The PDK used here is ASAP7 with modified .lib files: the timing, capacitance and power values were changed, while the .lef, .gds and wire RC files are unchanged. All results below are for the modified .lib, and differ from what the original PDK gives.

$ cat src/rtl/key_sync_source_if.sv
// ============================================================================
//  Module      : aes_model_pack / dvr_if
//  Description : Shared block-size constant and the data/valid/ready
//                transfer interface used by key_sync_source.
//  Revision    : 1.0 - initial release
// ============================================================================
`default_nettype none

package aes_model_pack;
  // Width of one AES block in bits
  parameter int BLOCK_SIZE = 128;
endpackage

interface dvr_if #(
  parameter int W = 2 * aes_model_pack::BLOCK_SIZE
);
  logic [W-1:0] data;
  logic         valid;
  logic         ready;

  // Producer drives data/valid, consumer answers with ready
  modport source (output data, output valid, input ready);
  modport sink   (input data, input valid, output ready);
endinterface

`default_nettype wire

$ cat src/rtl/key_sync_source.sv
// ============================================================================
//  Module      : key_sync_source
//  Description : Buffers key/sync pairs in a DEPTH-entry FIFO and hands one
//                pair per request level to the consumer over a
//                data/valid/ready link. An empty-buffer request raises a
//                one-cycle req_underflow_irq.
//                Optional macro KEY_SYNC_SRC_REPLAY_EN: an empty-buffer
//                request resends the last transmitted pair instead of
//                sending nothing.
//  Revision    : 1.0 - initial release
// ============================================================================
`default_nettype none

module key_sync_source #(
  parameter int DEPTH   = 4,
  parameter int BLOCK_W = aes_model_pack::BLOCK_SIZE
) (
  input  logic                     clk,
  input  logic                     rst,
  input  logic                     load_vld,
  output logic                     load_rdy,
  input  logic [BLOCK_W-1:0]       load_key,
  input  logic [BLOCK_W-1:0]       load_sync,
  input  logic                     key_and_sync_req,
  dvr_if.source                    key_and_sync_out,
  output logic [$clog2(DEPTH):0]   fill_level,
  output logic                     req_underflow_irq
);

  localparam int c_AW = $clog2(DEPTH);
  localparam int c_CW = c_AW + 1;
  localparam int c_PW = 2 * BLOCK_W;
  localparam logic [c_CW-1:0] c_DEPTH = c_CW'(DEPTH);

  typedef enum logic [1:0] {
    IDLE = 2'd0,
    SEND = 2'd1,
    HOLD = 2'd2
  } state_t;

  logic [c_PW-1:0] r_mem [DEPTH];
  logic [c_AW-1:0] r_wr_ptr;
  logic [c_AW-1:0] r_rd_ptr;
  logic [c_CW-1:0] r_count;
  logic            r_load_rdy;
  state_t          r_state;
  logic            r_valid;
  logic [c_PW-1:0] r_data;
  logic            r_irq;
`ifdef KEY_SYNC_SRC_REPLAY_EN
  logic [c_PW-1:0] r_last;
`endif

  logic            w_push;
  logic            w_pop;
  logic [c_CW-1:0] w_count_next;

  // A load is taken only against the registered ready, so a load offered at
  // full is refused even when a pop happens on the same edge.
  assign w_push = load_vld & r_load_rdy;
  assign w_pop  = (r_state == IDLE) & key_and_sync_req & (r_count != '0);

  // Next occupancy: simultaneous push and pop cancel out
  always_comb begin
    w_count_next = r_count;
    case ({w_push, w_pop})
      2'b10:   w_count_next = r_count + c_CW'(1);
      2'b01:   w_count_next = r_count - c_CW'(1);
      default: w_count_next = r_count;
    endcase
  end

  // FIFO storage; contents need no reset because occupancy gates every read
  always_ff @(posedge clk) begin
    if (w_push) begin
      r_mem[r_wr_ptr] <= {load_key, load_sync};
    end
  end

  // Pointers, occupancy and registered load_rdy (pointers wrap naturally)
  always_ff @(posedge clk) begin
    if (!rst) begin
      r_wr_ptr   <= '0;
      r_rd_ptr   <= '0;
      r_count    <= '0;
      r_load_rdy <= 1'b1;
    end else begin
      if (w_push) begin
        r_wr_ptr <= r_wr_ptr + c_AW'(1);
      end
      if (w_pop) begin
        r_rd_ptr <= r_rd_ptr + c_AW'(1);
      end
      r_count    <= w_count_next;
      r_load_rdy <= (w_count_next < c_DEPTH);
    end
  end

  // Request FSM: one transfer (or one underflow pulse) per request level
  always_ff @(posedge clk) begin
    if (!rst) begin
      r_state <= IDLE;
      r_valid <= 1'b0;
      r_data  <= '0;
      r_irq   <= 1'b0;
`ifdef KEY_SYNC_SRC_REPLAY_EN
      r_last  <= '0;
`endif
    end else begin
      r_irq <= 1'b0;
      case (r_state)
        IDLE: begin
          if (key_and_sync_req) begin
            if (r_count != '0) begin
              r_data  <= r_mem[r_rd_ptr];
              r_valid <= 1'b1;
              r_state <= SEND;
            end else begin
              r_irq   <= 1'b1;
`ifdef KEY_SYNC_SRC_REPLAY_EN
              r_data  <= r_last;
              r_valid <= 1'b1;
              r_state <= SEND;
`else
              r_state <= HOLD;
`endif
            end
          end
        end
        SEND: begin
          // Request level is ignored here: a started transfer always completes
          if (key_and_sync_out.ready) begin
            r_valid <= 1'b0;
            r_state <= HOLD;
`ifdef KEY_SYNC_SRC_REPLAY_EN
            r_last  <= r_data;
`endif
          end
        end
        HOLD: begin
          if (!key_and_sync_req) begin
            r_state <= IDLE;
          end
        end
        default: begin
          r_state <= IDLE;
          r_valid <= 1'b0;
        end
      endcase
    end
  end

  assign key_and_sync_out.data  = r_data;
  assign key_and_sync_out.valid = r_valid;
  assign load_rdy               = r_load_rdy;
  assign fill_level             = r_count;
  assign req_underflow_irq      = r_irq;

endmodule

`default_nettype wire

$ cat src/flat_wrapper.sv
// flat-port wrapper written by rule: the top's interface ports become plain ports
module key_sync_source_flat 
#(
  parameter int DEPTH   = 4,
  parameter int BLOCK_W = aes_model_pack::BLOCK_SIZE
)
  (clk, rst, load_vld, load_rdy, load_key, load_sync, key_and_sync_req, fill_level, req_underflow_irq, key_and_sync_out_data, key_and_sync_out_valid, key_and_sync_out_ready);
  dvr_if #(.W(2*(128))) key_and_sync_out_i ();
  input  logic clk;
  input  logic rst;
  input  logic load_vld;
  output logic load_rdy;
  input  logic [BLOCK_W-1:0] load_key;
  input  logic [BLOCK_W-1:0] load_sync;
  input  logic key_and_sync_req;
  output logic [$clog2(DEPTH):0] fill_level;
  output logic req_underflow_irq;
  output wire logic [$bits(key_and_sync_out_i.data)-1:0] key_and_sync_out_data;
  output wire logic [$bits(key_and_sync_out_i.valid)-1:0] key_and_sync_out_valid;
  input wire logic [$bits(key_and_sync_out_i.ready)-1:0] key_and_sync_out_ready;
  assign key_and_sync_out_data = key_and_sync_out_i.data;
  assign key_and_sync_out_valid = key_and_sync_out_i.valid;
  assign key_and_sync_out_i.ready = key_and_sync_out_ready;
  key_sync_source #(.DEPTH(DEPTH), .BLOCK_W(BLOCK_W)) u_core (.clk(clk), .rst(rst), .load_vld(load_vld), .load_rdy(load_rdy), .load_key(load_key), .load_sync(load_sync), .key_and_sync_req(key_and_sync_req), .key_and_sync_out(key_and_sync_out_i), .fill_level(fill_level), .req_underflow_irq(req_underflow_irq));
endmodule
$ cat config.mk
export PLATFORM = asap7
export DESIGN_NAME = key_sync_source_flat
export DESIGN_NICKNAME = d
export VERILOG_FILES = /design/src/rtl/key_sync_source_if.sv /design/src/rtl/key_sync_source.sv /design/src/flat_wrapper.sv
export SDC_FILE = /design/constraint.sdc
export NUM_CORES = 1
export LEC_CHECK = 0
export ABC_AREA = 1
export BC_NLDM_LIB_FILES = /design/modified/asap7sc7p5t_AO_RVT_FF_nldm_211120.lib /design/modified/asap7sc7p5t_INVBUF_RVT_FF_nldm_220122.lib /design/modified/asap7sc7p5t_OA_RVT_FF_nldm_211120.lib /design/modified/asap7sc7p5t_SIMPLE_RVT_FF_nldm_211120.lib /design/modified/asap7sc7p5t_SEQ_RVT_FF_nldm_220123.lib
export BUFFER_PORTS_ARGS = -buffer_cell BUFx2_ASAP7_75t_R
export CAP_MARGIN = 20
export CELL_PAD_IN_SITES_DETAIL_PLACEMENT = 1
export CELL_PAD_IN_SITES_GLOBAL_PLACEMENT = 2
export CORE_AREA = 1.5 1.5 44.6 44.8
export CORNER = BC
export DETAILED_ROUTE_END_ITERATION = 7
export DIE_AREA = 0 0 46.1 46.3
export MAX_ROUTING_LAYER = M5
export PLACE_DENSITY = 0.9
export SLEW_MARGIN = 30
export SYNTH_ARGS = -nofsm -noshare
export SYNTH_HDL_FRONTEND = slang
export SYNTH_SLANG_ARGS = --single-unit
$ cat constraint.sdc
# times in ps, capacitances in fF
create_clock -name clk -period 370 [get_ports clk]
set_input_delay 37 -clock clk [delete_from_list [all_inputs] [get_ports clk]]
set_output_delay 37 -clock clk [all_outputs]
set_load 1 [all_outputs]
$ cat asap7_excerpts/config.mk
# From asap7/config.mk (excerpt)
# The design's config.mk overrides what is set with ?=.
export DONT_USE_CELLS          = *x1p*_ASAP7* *xp*_ASAP7*
export DONT_USE_CELLS          += SDF* ICG*
export MIN_ROUTING_LAYER       ?= M2
export MIN_CLK_ROUTING_LAYER   ?= M4
export MAX_ROUTING_LAYER       ?= M7
$ cat asap7_excerpts/tech.lef
# From asap7/lef/asap7_tech_1x_201209.lef (excerpt)
LAYER M2
  TYPE ROUTING ;
  DIRECTION HORIZONTAL ;
  WIDTH 0.018 ;
  PITCH 0.045 0.036 ;
END M2
LAYER M3
  TYPE ROUTING ;
  DIRECTION VERTICAL ;
  PITCH 0.036 ;
  WIDTH 0.018 ;
END M3
LAYER M4
  TYPE ROUTING ;
  DIRECTION HORIZONTAL ;
  PITCH 0.048 ;
  WIDTH 0.024 ;
END M4
LAYER M5
  TYPE ROUTING ;
  DIRECTION VERTICAL ;
  PITCH 0.048 ;
  WIDTH 0.024 ;
END M5
LAYER M6
  TYPE ROUTING ;
  DIRECTION HORIZONTAL ;
  PITCH 0.064 ;
  WIDTH 0.032 ;
END M6
LAYER M7
  TYPE ROUTING ;
  DIRECTION VERTICAL ;
  PITCH 0.064 ;
  WIDTH 0.032 ;
  TYPE ROUTING ;
  DIRECTION VERTICAL ;
END M7
# From asap7/lef/asap7sc7p5t_28_R_1x_220121a.lef (excerpt)
SITE asap7sc7p5t
  CLASS CORE ;
  SIZE 0.054 BY 0.270 ;
END asap7sc7p5t
$ cat asap7_excerpts/setRC.tcl
# From asap7/setRC.tcl (excerpt)
# Resistance in kohm and capacitance in fF, per um of wire. Final timing uses extracted values instead.
set_layer_rc -layer M2 -resistance 4.62311E-02 -capacitance 1.84542E-01
set_layer_rc -layer M3 -resistance 3.63251E-02 -capacitance 1.53955E-01
set_layer_rc -layer M4 -resistance 2.03083E-02 -capacitance 1.89434E-01
set_layer_rc -layer M5 -resistance 1.93005E-02 -capacitance 1.71593E-01
set_layer_rc -layer M6 -resistance 1.18619E-02 -capacitance 1.76146E-01
set_layer_rc -layer M7 -resistance 1.25311E-02 -capacitance 1.47030E-01
set_wire_rc -signal -resistance 3.23151E-02 -capacitance 1.73323E-01
set_wire_rc -clock -resistance 5.13971E-02 -capacitance 1.44549E-01
$ cat asap7_excerpts/modified/cells.lib
/* modified .lib (not the original values) */
/* An excerpt, not the whole library; the values are the modified ones that the flow read. Cells:
   for some kinds of gate, the type with the most total area after synthesis of the first run. It
   also covers part of the worst setup path after synthesis of the first run. Some of that path's
   arcs have their delay table, with only the index points near the path's slews and loads. The
   other tables are samples, cut to their first index points. All files have the units and
   conditions of the first. Everything else is left out. */
/* /design/modified/asap7sc7p5t_AO_RVT_FF_nldm_211120.lib (modified) */
library (asap7sc7p5t_AO_RVT_FF_nldm_211120) {
  delay_model : table_lookup;
  capacitive_load_unit (1,ff);
  leakage_power_unit : "1pW";
  time_unit : "1ps";
  voltage_unit : "1V";
  nom_voltage : 0.77;
  lu_table_template (delay_template_7x7_x1) {
    variable_1 : input_net_transition;
    variable_2 : total_output_net_capacitance;
  }
  power_lut_template (power_template_7x7_x1) {
    variable_1 : input_transition_time;
    variable_2 : total_output_net_capacitance;
  }
  cell (AO21x1_ASAP7_75t_R) {
    area : 0.08748;
    leakage_power () {
      value : 145.987;
    }
    pin (Y) {
      direction : output;
      function : "(A1 * A2) + (B)";
      internal_power () {
        related_pin : "B";
        when : "(!A1 * !A2)";
        rise_power (power_template_7x7_x1) {
          index_1 ("5, 10, 20");
          index_2 ("0.72, 1.44");
          values ( \
            "0.142002, 0.148682", \
            "0.135183, 0.140681", \
            "0.131191, 0.136174" \
          );
        }
      }
    }
    pin (A1) {
      direction : input;
      capacitance : 0.76881;
    }
    pin (A2) {
      direction : input;
      capacitance : 0.786375;
    }
    pin (B) {
      direction : input;
      capacitance : 0.786734;
    }
  }
  cell (AOI21x1_ASAP7_75t_R) {
    area : 0.11664;
    pin (Y) {
      direction : output;
      function : "(!A1 * !B) + (!A2 * !B)";
      timing () {
        related_pin : "A2";
        timing_sense : negative_unate;
        timing_type : combinational;
        cell_rise (delay_template_7x7_x1) {
          index_1 ("5, 10, 20");
          index_2 ("0.36, 0.72, 1.44");
          values ( \
            "4.43476, 5.07589, 6.32342", \
            "5.20292, 5.87956, 7.14408", \
            "6.2946, 7.09162, 8.55262" \
          );
        }
      }
    }
    pin (A1) {
      direction : input;
      capacitance : 1.53734;
    }
    pin (A2) {
      direction : input;
      capacitance : 1.35131;
    }
    pin (B) {
      direction : input;
      capacitance : 1.53961;
    }
  }
}
/* /design/modified/asap7sc7p5t_INVBUF_RVT_FF_nldm_220122.lib (modified) */
library (asap7sc7p5t_INVBUF_RVT_FF_nldm_211120) {
  lu_table_template (delay_template_7x7_x1) {
    variable_1 : input_net_transition;
    variable_2 : total_output_net_capacitance;
  }
  cell (BUFx2_ASAP7_75t_R) {
    area : 0.0729;
    leakage_power () {
      value : 105.244;
    }
    pin (Y) {
      direction : output;
      function : "A";
      timing () {
        related_pin : "A";
        timing_sense : positive_unate;
        timing_type : combinational;
        cell_fall (delay_template_7x7_x1) {
          index_1 ("5, 10, 20");
          index_2 ("2.88, 5.76, 11.52, 23.04");
          values ( \
            "9.67541, 12.041, 16.3451, 24.6895", \
            "10.692, 13.0394, 17.3421, 25.6958", \
            "12.6352, 14.9843, 19.2609, 27.61" \
          );
        }
      }
    }
    pin (A) {
      direction : input;
      capacitance : 0.715532;
    }
  }
  cell (INVx1_ASAP7_75t_R) {
    area : 0.04374;
    leakage_power () {
      value : 51.2074;
    }
    pin (Y) {
      direction : output;
      function : "!A";
      timing () {
        related_pin : "A";
        timing_sense : negative_unate;
        timing_type : combinational;
        cell_fall (delay_template_7x7_x1) {
          index_1 ("5, 10");
          index_2 ("1.44, 2.88, 5.76");
          values ( \
            "4.7203, 7.19972, 12.1354", \
            "5.87317, 8.41358, 13.3012" \
          );
        }
      }
    }
    pin (A) {
      direction : input;
      capacitance : 0.594833;
    }
  }
}
/* /design/modified/asap7sc7p5t_OA_RVT_FF_nldm_211120.lib (modified) */
library (asap7sc7p5t_OA_RVT_FF_nldm_211120) {
  lu_table_template (delay_template_7x7_x1) {
    variable_1 : input_net_transition;
    variable_2 : total_output_net_capacitance;
  }
  cell (OAI21x1_ASAP7_75t_R) {
    area : 0.11664;
    leakage_power () {
      value : 159.34;
    }
    pin (Y) {
      direction : output;
      function : "(!A1 * !A2) + (!B)";
      timing () {
        related_pin : "A1";
        timing_sense : negative_unate;
        timing_type : combinational;
        cell_rise (delay_template_7x7_x1) {
          index_1 ("5, 10, 20");
          index_2 ("0.72, 1.44");
          values ( \
            "8.61523, 10.7802", \
            "10.3164, 12.4474", \
            "13.1553, 15.7912" \
          );
        }
      }
    }
    pin (A1) {
      direction : input;
      capacitance : 1.53662;
    }
    pin (A2) {
      direction : input;
      capacitance : 1.33786;
    }
    pin (B) {
      direction : input;
      capacitance : 1.70982;
    }
  }
}
/* /design/modified/asap7sc7p5t_SIMPLE_RVT_FF_nldm_211120.lib (modified) */
library (asap7sc7p5t_SIMPLE_RVT_FF_nldm_250407) {
  lu_table_template (delay_template_7x7) {
    variable_1 : input_net_transition;
    variable_2 : total_output_net_capacitance;
  }
  power_lut_template (power_template_7x7) {
    variable_1 : input_transition_time;
    variable_2 : total_output_net_capacitance;
  }
  cell (AND2x2_ASAP7_75t_R) {
    area : 0.08748;
    cell_leakage_power : 109.667;
    leakage_power () {
      value : 109.667;
    }
    pin (Y) {
      direction : output;
      function : "(A * B)";
      timing () {
        related_pin : "B";
        timing_sense : positive_unate;
        timing_type : combinational;
        cell_fall (delay_template_7x7) {
          index_1 ("20, 40");
          index_2 ("1.44, 2.88");
          values ( \
            "15.5788, 17.4281", \
            "19.5711, 21.5373" \
          );
        }
      }
    }
    pin (A) {
      direction : input;
      capacitance : 0.508974;
    }
    pin (B) {
      direction : input;
      capacitance : 0.51931;
    }
  }
  cell (NAND2x2_ASAP7_75t_R) {
    area : 0.1458;
    pin (Y) {
      direction : output;
      function : "(!A) + (!B)";
      timing () {
        related_pin : "B";
        timing_sense : negative_unate;
        timing_type : combinational;
        cell_rise (delay_template_7x7) {
          index_1 ("10, 20");
          index_2 ("5.76, 11.52");
          values ( \
            "8.29039, 12.8843", \
            "10.2766, 14.8857" \
          );
        }
      }
    }
    pin (A) {
      direction : input;
      capacitance : 2.09909;
    }
    pin (B) {
      direction : input;
      capacitance : 2.22176;
    }
  }
  cell (NAND3x1_ASAP7_75t_R) {
    area : 0.16038;
    cell_leakage_power : 141.912;
    leakage_power () {
      value : 141.912;
    }
    pin (Y) {
      direction : output;
      function : "(!A) + (!B) + (!C)";
    }
    pin (A) {
      direction : input;
      capacitance : 1.42068;
    }
    pin (B) {
      direction : input;
      capacitance : 1.38196;
    }
    pin (C) {
      direction : input;
      capacitance : 1.33341;
    }
  }
  cell (NOR2x1_ASAP7_75t_R) {
    area : 0.08748;
    cell_leakage_power : 67.4332;
    leakage_power () {
      value : 67.4332;
    }
    pin (Y) {
      direction : output;
      function : "(!A * !B)";
      timing () {
        related_pin : "A";
        timing_sense : negative_unate;
        timing_type : combinational;
        cell_rise (delay_template_7x7) {
          index_1 ("5, 10, 20");
          index_2 ("0.72, 1.44");
          values ( \
            "6.17799, 7.89804", \
            "7.28769, 9.06264", \
            "8.71734, 10.8336" \
          );
        }
      }
      internal_power () {
        related_pin : "B";
        rise_power (power_template_7x7) {
          index_1 ("5, 10, 20");
          index_2 ("0.72, 1.44");
          values ( \
            "0.681849, 0.697607", \
            "0.66433, 0.677397", \
            "0.661234, 0.667864" \
          );
        }
      }
    }
    pin (A) {
      direction : input;
      capacitance : 1.34001;
    }
    pin (B) {
      direction : input;
      capacitance : 1.35815;
    }
  }
  cell (OR2x2_ASAP7_75t_R) {
    area : 0.08748;
    cell_leakage_power : 179.422;
    leakage_power () {
      value : 179.422;
    }
    pin (Y) {
      direction : output;
      function : "(A) + (B)";
      timing () {
        related_pin : "A";
        timing_sense : positive_unate;
        timing_type : combinational;
        cell_rise (delay_template_7x7) {
          index_1 ("5, 10");
          index_2 ("1.44, 2.88");
          values ( \
            "12.4268, 14.4759", \
            "13.7846, 15.8284" \
          );
        }
      }
    }
    pin (A) {
      direction : input;
      capacitance : 0.516707;
    }
    pin (B) {
      direction : input;
      capacitance : 0.514838;
    }
  }
}
/* /design/modified/asap7sc7p5t_SEQ_RVT_FF_nldm_220123.lib (modified) */
library (asap7sc7p5t_SEQ_RVT_FF_nldm_220123) {
  lu_table_template (delay_template_7x7) {
    variable_1 : input_net_transition;
    variable_2 : total_output_net_capacitance;
  }
  power_lut_template (passive_power_template_7x1) {
    variable_1 : input_transition_time;
  }
  cell (DFFHQNx1_ASAP7_75t_R) {
    area : 0.2916;
    leakage_power () {
      value : 197.414;
    }
    pin (QN) {
      direction : output;
      function : "IQN";
      timing () {
        related_pin : "CLK";
        timing_sense : non_unate;
        timing_type : rising_edge;
        cell_fall (delay_template_7x7) {
          index_1 ("5, 10");
          index_2 ("2.88, 5.76");
          values ( \
            "42.3968, 51.434", \
            "43.9569, 52.9931" \
          );
        }
      }
    }
    pin (CLK) {
      direction : input;
      capacitance : 0.553331;
      internal_power () {
        when : "(!D * !QN)";
        fall_power (passive_power_template_7x1) {
          index_1 ("5, 10");
          values ( \
            "0.58395, 0.579237" \
          );
        }
      }
    }
    pin (D) {
      direction : input;
      capacitance : 0.658631;
    }
    ff (IQN,IQNN) {
      clocked_on : "CLK";
      next_state : "!D";
    }
  }
}
The following results are with the modified .lib, not the original.
; ---- The excerpt's cells in the synthesized netlist of the first run
[synth_cell_usage]
columns = cell_type, n, total_area_um2
row1 = DFFHQNx1, 1292, 376.747
row2 = AO21x1, 2153, 188.344
row3 = NOR2x1, 1039, 90.892
row4 = AOI21x1, 263, 30.676
row5 = BUFx2, 375, 27.338
row6 = NAND3x1, 139, 22.293
row7 = INVx1, 424, 18.546
row8 = AND2x2, 118, 10.323
row9 = NAND2x2, 3, 0.437
row10 = OR2x2, 3, 0.262
row11 = OAI21x1, 1, 0.117
row12 = other types (9), 306, 27.629
row13 = total, 6116, 793.604

; ---- Worst setup path after synthesis of the first run, arc by arc
; OpenSTA, ideal clock, no wires.
[synth_launch]
kind = reg-to-reg
launch_clk_at_ps = 0.0
[synth_arcs]
columns = cell_type, pins, edges, input_slew_ps, fanout, load_fF, arc_delay_ps
row1 = DFFHQNx1, CLK to QN, rise to fall, 0.0, 5, 5.18, 48.0
row2 = NAND3x1, B to Y, fall to rise, 36.2, 1, 0.59, 10.1
row3 = INVx1, A to Y, rise to fall, 10.0, 3, 4.99, 12.0
row4 = NAND2x2, B to Y, fall to rise, 19.2, 8, 6.16, 10.4
row5 = INVx2, A to Y, rise to fall, 15.3, 5, 3.94, 7.6
row6 = BUFx2, A to Y, fall to fall, 9.6, 10, 7.15, 14.0
row7 = BUFx2, A to Y, fall to fall, 12.8, 10, 12.07, 18.3
row8 = AND2x2, B to Y, fall to fall, 20.2, 1, 1.35, 15.5
row9 = AOI21x1, A2 to Y, fall to rise, 6.0, 1, 0.66, 5.1
[synth_path_end]
arrival_ps = 141.1
required_ps = 354.6
path_slack_ps = 213.5

The following results are with the modified .lib, not the original.
==> flow_summary.json, run 1 <==
{
  "cts_max_level": 2,
  "grt_max_degree": 90,
  "utilization_pct": 50.8,
  "clock_latency_ps": 53,
  "place_hpwl_um": 12400,
  "cts_tree": "built",
  "rsz0062_at_grt": "no",
  "track_usage_pct": 14.7,
  "min_path_cells": 5,
  "finalHoldViolCount": 0,
  "m3_length_um": 10300,
  "synthesis.instances": 6116,
  "drc": 0,
  "drive_gt1_share_pct": 27.2,
  "cts-root-buf": "BUFx16f",
  "p_sw_share_pct": 35.6,
  "n_antenna_cell": 0,
  "switchingPower_mw": 7.63,
  "cts_setup_buffers": 0,
  "hold_start": "load_sync[52]",
  "vias": 58400,
  "first_global_vias": 57200,
  "status": "complete, no violations",
  "syn_to_final_growth_pct": 18.3,
  "die_w_um": 46.1,
  "synth_top_area_share_pct": 47.5,
  "io_buffers": 522,
  "fin_crit_sh_pct": 70.1,
  "critPathKind": "flip-flop to flip-flop",
  "whs_endpoint": "u_core.r_mem[2][52]$_DFFE_PP_",
  "initial_core_util_pct": 43.0,
  "wl_m2_um": 8000,
  "grt_overflow_total": 0,
  "path_cells": "INVx1, AND3x4, BUFx6f, NOR2x1, AO21x1",
  "grt_pass1_wl_um": 31500,
  "dr.pass1.iters": 5,
  "multiInputGateArea_um2": 361,
  "clock.fmax_ghz": 3.86,
  "slowest_delay_ps": 58,
  "arrival_ps": 304,
  "combPwrFrac_pct": 38.8,
  "power_density_nw_per_um2": 22800,
  "ys_ff_latch": 1292,
  "syn_area_um2": 794,
  "crit_family": "flip-flops",
  "synth.distinct_cells": 20,
  "drt_wl_total_um": 20700,
  "power.clock.fraction_pct": 17.9,
  "die_area_um2": 2130,
  "syn_area_per_cell_um2": 0.130,
  "slew_violations": 0,
  "cts_inserted_buffers": 57,
  "r2r-start": "u_core.r_wr_ptr[1]$_SDFFE_PN0P_",
  "cts_num_sinks": 1292,
  "regArea_um2": 377,
  "fin_skew_ps": 8.02,
  "r2r-end": "u_core.r_mem[2][182]$_DFFE_PP_",
  "p_leak_nw": 776,
  "reg2regPathDepth": 5,
  "setup_viol": 0,
  "rows": 159,
  "core_um2": 1850,
  "power.internal_mw": 13.8,
  "synthArstFlopShare_pct": 0,
  "crit_path_top_delay_cell": "DFFHQNx1",
  "fillers": 12400,
  "dieHeight_um": 46.3,
  "first_iter_violations": 1134,
  "max-cap-violations": 0,
  "clk_path_buf_depth": 3,
  "end_kind": "flip-flop",
  "cp.depth": 5,
  "ys.flop_type": "DFFHQNx1",
  "tns_ps": 0,
  "ys_seq_area_share_pct": 47.5,
  "postRouteAntennaNets": 0,
  "synth_top_cell_by_area": "DFFHQNx1",
  "nNetsFinal": 7781,
  "clk_pin_slew_ps": 20,
  "max_slew_margin_pct": 24.1,
  "ys_warn_count": 1,
  "route.m4.wl_um": 1820,
  "cts_resized": 0,
  "place.gp.congestion": 0.603,
  "vias_per_cell": 7.33,
  "critical_path_buf_inv_count": 2,
  "vdd_drop_max_mv": 11.9,
  "hold_path.class": "input pin to flip-flop",
  "fin_crit_ps": 259,
  "drt-wirelength-per-cell_um": 2.60,
  "reg2reg_slack_ps": 111,
  "crit_fanout": 61,
  "syn_nets": 6377,
  "required_ps": 415,
  "seq_power_share_pct": 43.3,
  "ys_top_cells_by_area": "DFFHQNx1, AO21x1, NOR2x1",
  "critPathLaunchType": "flip-flop",
  "pin_count": 523,
  "worst_pin_slew_ps": 243
}
==> final cells by class <==
cell class	instances	area share [%]
clock inverters	34	0.410
repair buffers	1827	14.9
multi-input cells	3915	38.5
well taps	398	1.24
inverters	427	2.01
flip-flops and latches	1292	40.2
clock buffers	67	2.84
==> registers in the layout (all words and copies together), names as in the netlist <==
signal / count
u_core.key_and_sync_out.data: 256
u_core.r_mem: 1024
u_core.fill_level: 3
u_core.req_underflow_irq: 1
u_core.r_state: 2
u_core.r_rd_ptr: 2
u_core.key_and_sync_out.valid: 1
u_core.load_rdy: 1
u_core.r_wr_ptr: 2
==> layout by cell type, fill, tap and decap left out <==
| master | count |
|---|---|
| NOR2x1 | 1039 |
| CKINVDCx10 | 1 |
| NAND3x1 | 139 |
| INVx13 | 1 |
| DFFHQNx1 | 1290 |
| BUFx3 | 100 |
| NAND2x1 | 186 |
| BUFx12 | 10 |
| NAND2x2 | 3 |
| AO21x1 | 2153 |
| BUFx24 | 55 |
| AO221x1 | 1 |
| AND3x4 | 2 |
| INVx2 | 11 |
| OR2x2 | 3 |
| BUFx2 | 1671 |
| AO211x2 | 1 |
| INVx4 | 6 |
| CKINVDCx5p33 | 3 |
| NOR2x2 | 2 |
| BUFx16f | 5 |
| AND3x1 | 3 |
| AOI21x1 | 263 |
| OAI21x1 | 1 |
| INVx3 | 3 |
| DFFHQNx3 | 2 |
| INVx6 | 2 |
| AND2x2 | 118 |
| CKINVDCx8 | 1 |
| INVx5 | 5 |
| BUFx6f | 53 |
| OR4x1 | 1 |
| INVx1 | 428 |
==> power by group through the flow <==
stage	registers [mW]	logic [mW]	clock network, mW
after global placement	9.33	7.46	0
after detailed placement	9.37	7.53	0
after global routing	9.38	8.67	4.00
after floorplan	9.18	6.64	0
final	9.28	8.30	3.84
after CTS	9.26	8.22	3.87
==> worst max-delay path by stage <==
| stage | start | endpoint | slack, ps |
|---|---|---|---|
| after detailed placement | u_core.r_state[0]$_SDFFE_PN0P_ | u_core.key_and_sync_out.data[192]$_SDFFE_PN0P_ | 127 |
| final | u_core.r_wr_ptr[1]$_SDFFE_PN0P_ | u_core.r_mem[2][182]$_DFFE_PP_ | 111 |
| after global placement | u_core.r_state[0]$_SDFFE_PN0P_ | u_core.key_and_sync_out.data[192]$_SDFFE_PN0P_ | 130 |
| after global routing | u_core.r_state[0]$_SDFFE_PN0P_ | u_core.key_and_sync_out.data[188]$_SDFFE_PN0P_ | 107 |
| after CTS | u_core.r_state[0]$_SDFFE_PN0P_ | u_core.key_and_sync_out.data[189]$_SDFFE_PN0P_ | 131 |
| after floorplan | u_core.r_state[0]$_SDFFE_PN0P_ | u_core.key_and_sync_out.data[174]$_SDFFE_PN0P_ | 214 |
==> through the flow <==
stage               hold WS (ps)  area (µm²)  worst slack, ps  std cells  total power, mW
floorplan                   31.4         794              214       6116             15.8
global placement            39.1         823              130       6707             16.8
detailed placement          39.1         824              127       6709             16.9
CTS                      0.00150         938              131       7959             21.3
global route                2.68         938              107       7960             22.1
finish                      10.9         938              111       7960             21.4
==> per-layer routing <==
metal / global-route usage (%) / vias up / part of all wire (%)
M4: 2.56 / 410 / 8.8
M2: 25.9 / 32400 / 39
M5: 1.93 / 0 / 2.7
M3: 24.1 / 2748 / 50
M7: - / - / 0
M1: - / 22900 / -
M6: - / 0 / 0
==> synthesized netlist by cell type (2+ instances only) <==
cell type / instances
AND2x2: 118
AND3x1: 5
AO21x1: 2153
AOI21x1: 263
BUFx2: 375
BUFx3: 86
BUFx4f: 21
DFFHQNx1: 1292
INVx1: 424
INVx2: 3
NAND2x1: 186
NAND2x2: 3
NAND3x1: 139
NOR2x1: 1039
NOR2x2: 2
OR2x2: 3
==> kinds of logic (layout without fill, tap and decap cells) <==
logic type	count (synthesis)	after routing	synth area share, %
AO/OA/AOI/OAI	2419	2419	27.7
buffers and inverters	909	2355	7.06
AND/OR/NAND/NOR	1496	1496	17.8
flip-flops	1292	1292	47.5
==> worst min-delay path, cell delays in order <==
cell,delay [ps]
BUFx2,7
BUFx2,8
BUFx2,7
BUFx2,9
AO21x1,10
==> repair_timing <==
item,CTS,global route
hold buffers,1149,0
setup endpoints to repair,0,0
hold endpoints to repair,1035,0
Note: power is estimated with default switching activity, not from simulation.
==> inputs of run 2 (changes only) <==
CORE_AREA = 1.5 1.5 48.6 48.8   (was 1.5 1.5 44.6 44.8)
DIE_AREA = 0 0 50.1 50.3   (was 0 0 46.1 46.3)
PLACE_DENSITY = 0.81   (was 0.9)
clock period = 220 ps   (was 370 ps; I/O delays follow)
The following results are with the modified .lib, not the original.
==> run 2 against run 1 <==
  * Sequential share of layout area down 2.6 points
  * Setup slack worse by 110 ps
  * Hold slack worse by 10 ps
  * Flip-flop and latch count unchanged
  * Utilization down 5.4 points
  * Critical path depth up 3
  * Maximum frequency up 18%
  * Largest power group unchanged
==> flow_summary.json, run 2 (same netlist as run 1, synthesis figures left out) <==
{
  "status": "complete, no violations",
  "max_slew_margin_pct": 32.3,
  "clock.fmax_ghz": 4.55,
  "route.m4.wl_um": 1810,
  "fillers": 14300,
  "vdd_drop_max_mv": 13.0,
  "nNetsFinal": 8589,
  "final_common_cell": "BUFx2",
  "pin_count": 523,
  "cts-root-buf": "BUFx16f",
  "grt_max_degree": 77,
  "die_w_um": 50.1,
  "grt_use_m3_pct": 20.9,
  "fin_crit_sh_pct": 100,
  "place.gp.congestion": 0.580,
  "io_buffers": 522,
  "power_density_nw_per_um2": 36700,
  "required_ps": 269,
  "fin_crit_ps": 220,
  "clock_latency_ps": 56,
  "cts_inserted_buffers": 58,
  "first_global_vias": 58200,
  "drt_wl_total_um": 23000,
  "timing.hold.ws_ps": 0.753,
  "grt_overflow_total": 0,
  "first_iter_violations": 1052,
  "clk_path_buf_depth": 3,
  "place_hpwl_um": 13600,
  "m3_length_um": 11500,
  "slew_violations": 0,
  "rows": 174,
  "fin_skew_ps": 9.65,
  "drc": 0,
  "cts_num_sinks": 1292,
  "drive_gt1_share_pct": 34.2,
  "initial_core_util_pct": 35.9,
  "drt-wirelength-per-cell_um": 2.61,
  "critPathLaunchType": "flip-flop",
  "wl_m2_um": 9070,
  "core_um2": 2210,
  "die_area_um2": 2520,
  "cts_max_level": 2,
  "syn_to_final_growth_pct": 26.5,
  "use_m2_pct": 23.5,
  "utilization_pct": 45.4,
  "postRouteAntennaNets": 0,
  "vias_per_cell": 7.07,
  "rsz0062_at_grt": "yes",
  "dieHeight_um": 50.3,
  "arrival_ps": 269,
  "vias": 62300,
  "hold_path.class": "input pin to flip-flop",
  "setup_viol": 0,
  "critPathKind": "flip-flop to flip-flop",
  "dr.pass1.iters": 5,
  "finalHoldViolCount": 0,
  "regMostFlops": "u_core.r_mem",
  "track_usage_pct": 13.1,
  "final_cell_mix": "BUFx2, AO21x1, DFFHQNx1, NOR2x1, INVx1",
  "worst_pin_slew_ps": 217,
  "cts_tree": "built",
  "grt_pass1_wl_um": 32900,
  "top_usage_layer": "M2",
  "end_kind": "flip-flop",
  "crit_fanout": 58,
  "max-cap-violations": 0,
  "n_antenna_cell": 0,
  "largest_reg_flops": 1024,
  "p_leak_nw": 833,
  "clk_pin_slew_ps": 18,
  "grt_util_m4_pct": 2.29
}
run 2: changes by cell type in the layout (fill, tap and decap cells not counted), moves of 2 or more:
cell | before | now
BUFx2 | 1671 | 2369
BUFx3 | 100 | 164
BUFx6f | 53 | 97
INVx1 | 428 | 434
CKINVDCx5p33 | 3 | 0
INVx2 | 11 | 8
BUFx12 | 10 | 8
CKINVDCx11 | 0 | 2
CKINVDCx16 | 0 | 2
INVx11 | 0 | 2
INVx5 | 5 | 7
run 2: repair_timing:
action | 4_1_cts | 5_1_grt
setup endpoints to repair | 0 | 23
hold buffers | 1394 | 453
hold endpoints to repair | 1037 | 365
resized for setup | 0 | 1
setup buffers | 0 | 4
run 2: final cells by class:
type | count | area (µm²) | area share (%)
tap | 436 | 12.7 | 1.27
inverter | 427 | 18.9 | 1.88
sequential | 1292 | 377 | 37.5
timing repair buffer | 2634 | 203 | 20.2
clock buffer | 66 | 26.7 | 2.66
clock inverter | 41 | 4.87 | 0.485
multi-input combinational | 3915 | 361 | 36.0
run 2: critical path, stage by stage (launching register included):
cell and delay, ps:
DFFHQNx1 37, INVx2 8, NAND2x2 3, BUFx2 11, INVx2 7, AND3x4 27, BUFx6f 13, NOR2x1 20
AO21x1 13
run 2: final timing paths:
check | endpoint | slack (ps) | startpoint | cells past startpoint
max | u_core.r_mem[2][3]$_DFFE_PP_ | 0.03 | u_core.load_rdy$_SDFF_PN1_ | 8
min | u_core.r_mem[1][115]$_DFFE_PP_ | 0.8 | load_sync[115] | 6
max reg2reg | u_core.r_mem[2][3]$_DFFE_PP_ | 0.03 | u_core.load_rdy$_SDFF_PN1_ | 8
min reg2reg | u_core.key_and_sync_out.data[18]$_SDFFE_PN0P_ | 36 | u_core.r_mem[3][18]$_DFFE_PP_ | 2
run 2: per-layer routing:
layer	part of all wire, %	vias up
M6	0	0
M4	7.9	416
M5	2.4	0
M7	0	-
M1	-	24500
M3	50	2853
M2	40	34600
run 2: power breakdown:
group / switching (mW) / internal (mW)
registers: 3.19 / 12.4
clock network: 3.47 / 3.15
logic: 6.57 / 7.98
run 2: per-stage QoR:
stage	setup TNS (ps)	setup slack, ps	total power [mW]	cell area [µm²]	instances
after floorplan	0	63.5	26.6	794	6116
after global placement	0	25.7	28.4	836	6852
after detailed placement	0	27.0	28.6	836	6852
after global routing	-3.13	-2.14	37.9	1000	8811
final	0	0.0277	36.8	1000	8811
after CTS	0	8.59	36.3	969	8353
==> inputs of run 3 (changes only) <==
REMOVE_ABC_BUFFERS = 1   (was not set)
The following results are with the modified .lib, not the original.
==> run 3 against run 2 <==
  * Hold slack better by 2.7 ps
  * Clock-buffer cell count grew 5
  * Final area rose by 0.49%
  * Global-route usage is 0.053 points higher
  * Largest power group unchanged
  * Highest routed layer unchanged
  * Maximum frequency is 3.1% higher
==> flow_summary.json, run 3 (same netlist as run 1, synthesis figures left out) <==
{
  "core_um2": 2210,
  "drive_gt1_share_pct": 34.6,
  "first_iter_violations": 1120,
  "place_hpwl_um": 13800,
  "cts_tree": "built",
  "largest_reg_flops": 1024,
  "path_cells": "BUFx3, INVx1, AND3x4, BUFx3, BUFx6f, NOR2x1, AO21x1, BUFx2",
  "combPwrFrac_pct": 39.4,
  "max_slew_margin_pct": 53.7,
  "switchingPower_mw": 13.3,
  "track_usage_pct": 13.1,
  "crit_family": "buffers and inverters",
  "p_sw_share_pct": 35.9,
  "cts-root-buf": "BUFx16f",
  "cpMostUsedCell": "BUFx3",
  "drt-wirelength-per-cell_um": 2.60,
  "fin_skew_ps": 12.7,
  "clock.fmax_ghz": 4.69,
  "power_density_nw_per_um2": 36800,
  "slew_violations": 0,
  "setup_viol": 0,
  "slowest_delay_ps": 37,
  "end_kind": "flip-flop",
  "fin_ws_ps": 6.58,
  "crit_fanout": 24,
  "syn_to_final_growth_pct": 27.1,
  "utilization_pct": 45.6,
  "dieHeight_um": 50.3,
  "critPathKind": "flip-flop to flip-flop",
  "clk_path_buf_depth": 3,
  "timing.hold.ws_ps": 3.48,
  "clk_pin_slew_ps": 15,
  "clock_latency_ps": 57,
  "pin_count": 523,
  "io_buffers": 522,
  "finalHoldViolCount": 0,
  "nNetsFinal": 8621,
  "cts_num_sinks": 1292,
  "final_common_cell": "BUFx2",
  "cts_inserted_buffers": 58,
  "grt_pass1_wl_um": 33000,
  "status": "complete, no violations",
  "seq_power_share_pct": 42.1,
  "cts_resized": 0,
  "multiInputGateArea_um2": 361,
  "regMostFlops": "u_core.r_mem",
  "grt_max_degree": 70,
  "arrival_ps": 260,
  "worst_pin_slew_ps": 148,
  "crit_path_top_delay_cell": "DFFHQNx1",
  "die_area_um2": 2520,
  "grt_overflow_total": 0,
  "postRouteAntennaNets": 0,
  "initial_core_util_pct": 35.9,
  "p_leak_nw": 838,
  "vias": 62600,
  "final_cell_mix": "BUFx2, AO21x1, DFFHQNx1, NOR2x1, INVx1",
  "regArea_um2": 377,
  "fin_crit_sh_pct": 97.0,
  "place.gp.congestion": 0.588,
  "max-cap-violations": 0,
  "power.internal_mw": 23.8,
  "cts_max_level": 2,
  "critical_path_buf_inv_count": 5,
  "die_w_um": 50.1,
  "vdd_drop_max_mv": 13.9,
  "n_antenna_cell": 0,
  "rows": 174,
  "fin_crit_ps": 213,
  "drt_wl_total_um": 23000,
  "p_total_mw": 37.1,
  "drc": 0,
  "critPathLaunchType": "flip-flop",
  "required_ps": 266,
  "post-place-ws_ps": 29.9,
  "hold_path.class": "input pin to flip-flop",
  "dr.pass1.iters": 6,
  "power.clock.fraction_pct": 18.4,
  "fillers": 14400,
  "rsz0062_at_grt": "no",
  "vias_per_cell": 7.07,
  "first_global_vias": 58700,
  "tns_ps": 0
}
-- run 3: changes by cell type in the layout (fill, tap and decap cells not counted), sizes merged --
| cell | previous run | this run |
|---|---|---|
| BUF | 2700 | 2737 |
| CKINVDC | 5 | 4 |
| INV | 463 | 462 |
-- run 3: worst paths after layout --
| path | from | endpoint | slack (ps) | depth (start not counted) |
|---|---|---|---|---|
| hold reg to reg | u_core.r_mem[3][82]$_DFFE_PP_ | u_core.key_and_sync_out.data[82]$_SDFFE_PN0P_ | 35 | 2 |
| setup reg to reg | u_core.r_wr_ptr[1]$_SDFFE_PN0P_ | u_core.r_mem[2][240]$_DFFE_PP_ | 7 | 8 |
| setup / recovery | u_core.r_wr_ptr[1]$_SDFFE_PN0P_ | u_core.r_mem[2][240]$_DFFE_PP_ | 7 | 8 |
| hold / removal | load_sync[1] | u_core.r_mem[3][1]$_DFFE_PP_ | 3 | 6 |
-- run 3: power groups by stage --
stage          Combinational, mW  Clock (mW)  Sequential (mW)
2_1_floorplan               12.5           0             14.9
3_3_place_gp                12.7           0             15.7
3_5_place_dp                12.9           0             15.8
4_1_cts                     14.1        6.90             15.6
5_1_grt                     15.3        7.14             15.8
6_report                    14.6        6.85             15.7
-- run 3: worst reg2reg max path, delay by kind of cell, from the launching register on --
| family | cells | stage delay, ps |
|---|---|---|
| buf+inv | 5 | 86 |
| simple gates | 2 | 68 |
| compound gates | 1 | 12 |
| flops | 1 | 37 |
-- run 3: cell type report --
type	count	share of cell area [%]
Sequential cell	1292	37.4
Multi-Input combinational cell	3915	35.8
Timing Repair Buffer	2666	20.4
Clock buffer	71	2.82
Inverter	427	1.87
Tap cell	436	1.26
Clock inverter	39	0.458
-- run 3: through the flow --
stage	instance area, µm²	std cells
floorplan	756	5634
global placement	841	6887
detailed placement	841	6887
CTS	976	8400
global route	1010	8846
finish	1010	8846
-- run 3: what timing repair did --
action,in CTS,in global routing
setup buffers,0,0
endpoints found under the hold margin,1040,368
hold buffers,1403,446
-- run 3: layer usage --
layer	track usage [%]	wire length (µm)	vias to the layer above
M7	-	0	-
M6	-	0	0
M5	1.70	568	0
M4	2.08	1740	406
M3	21.3	11600	2890
M2	23.8	9120	34700
M1	-	-	24500
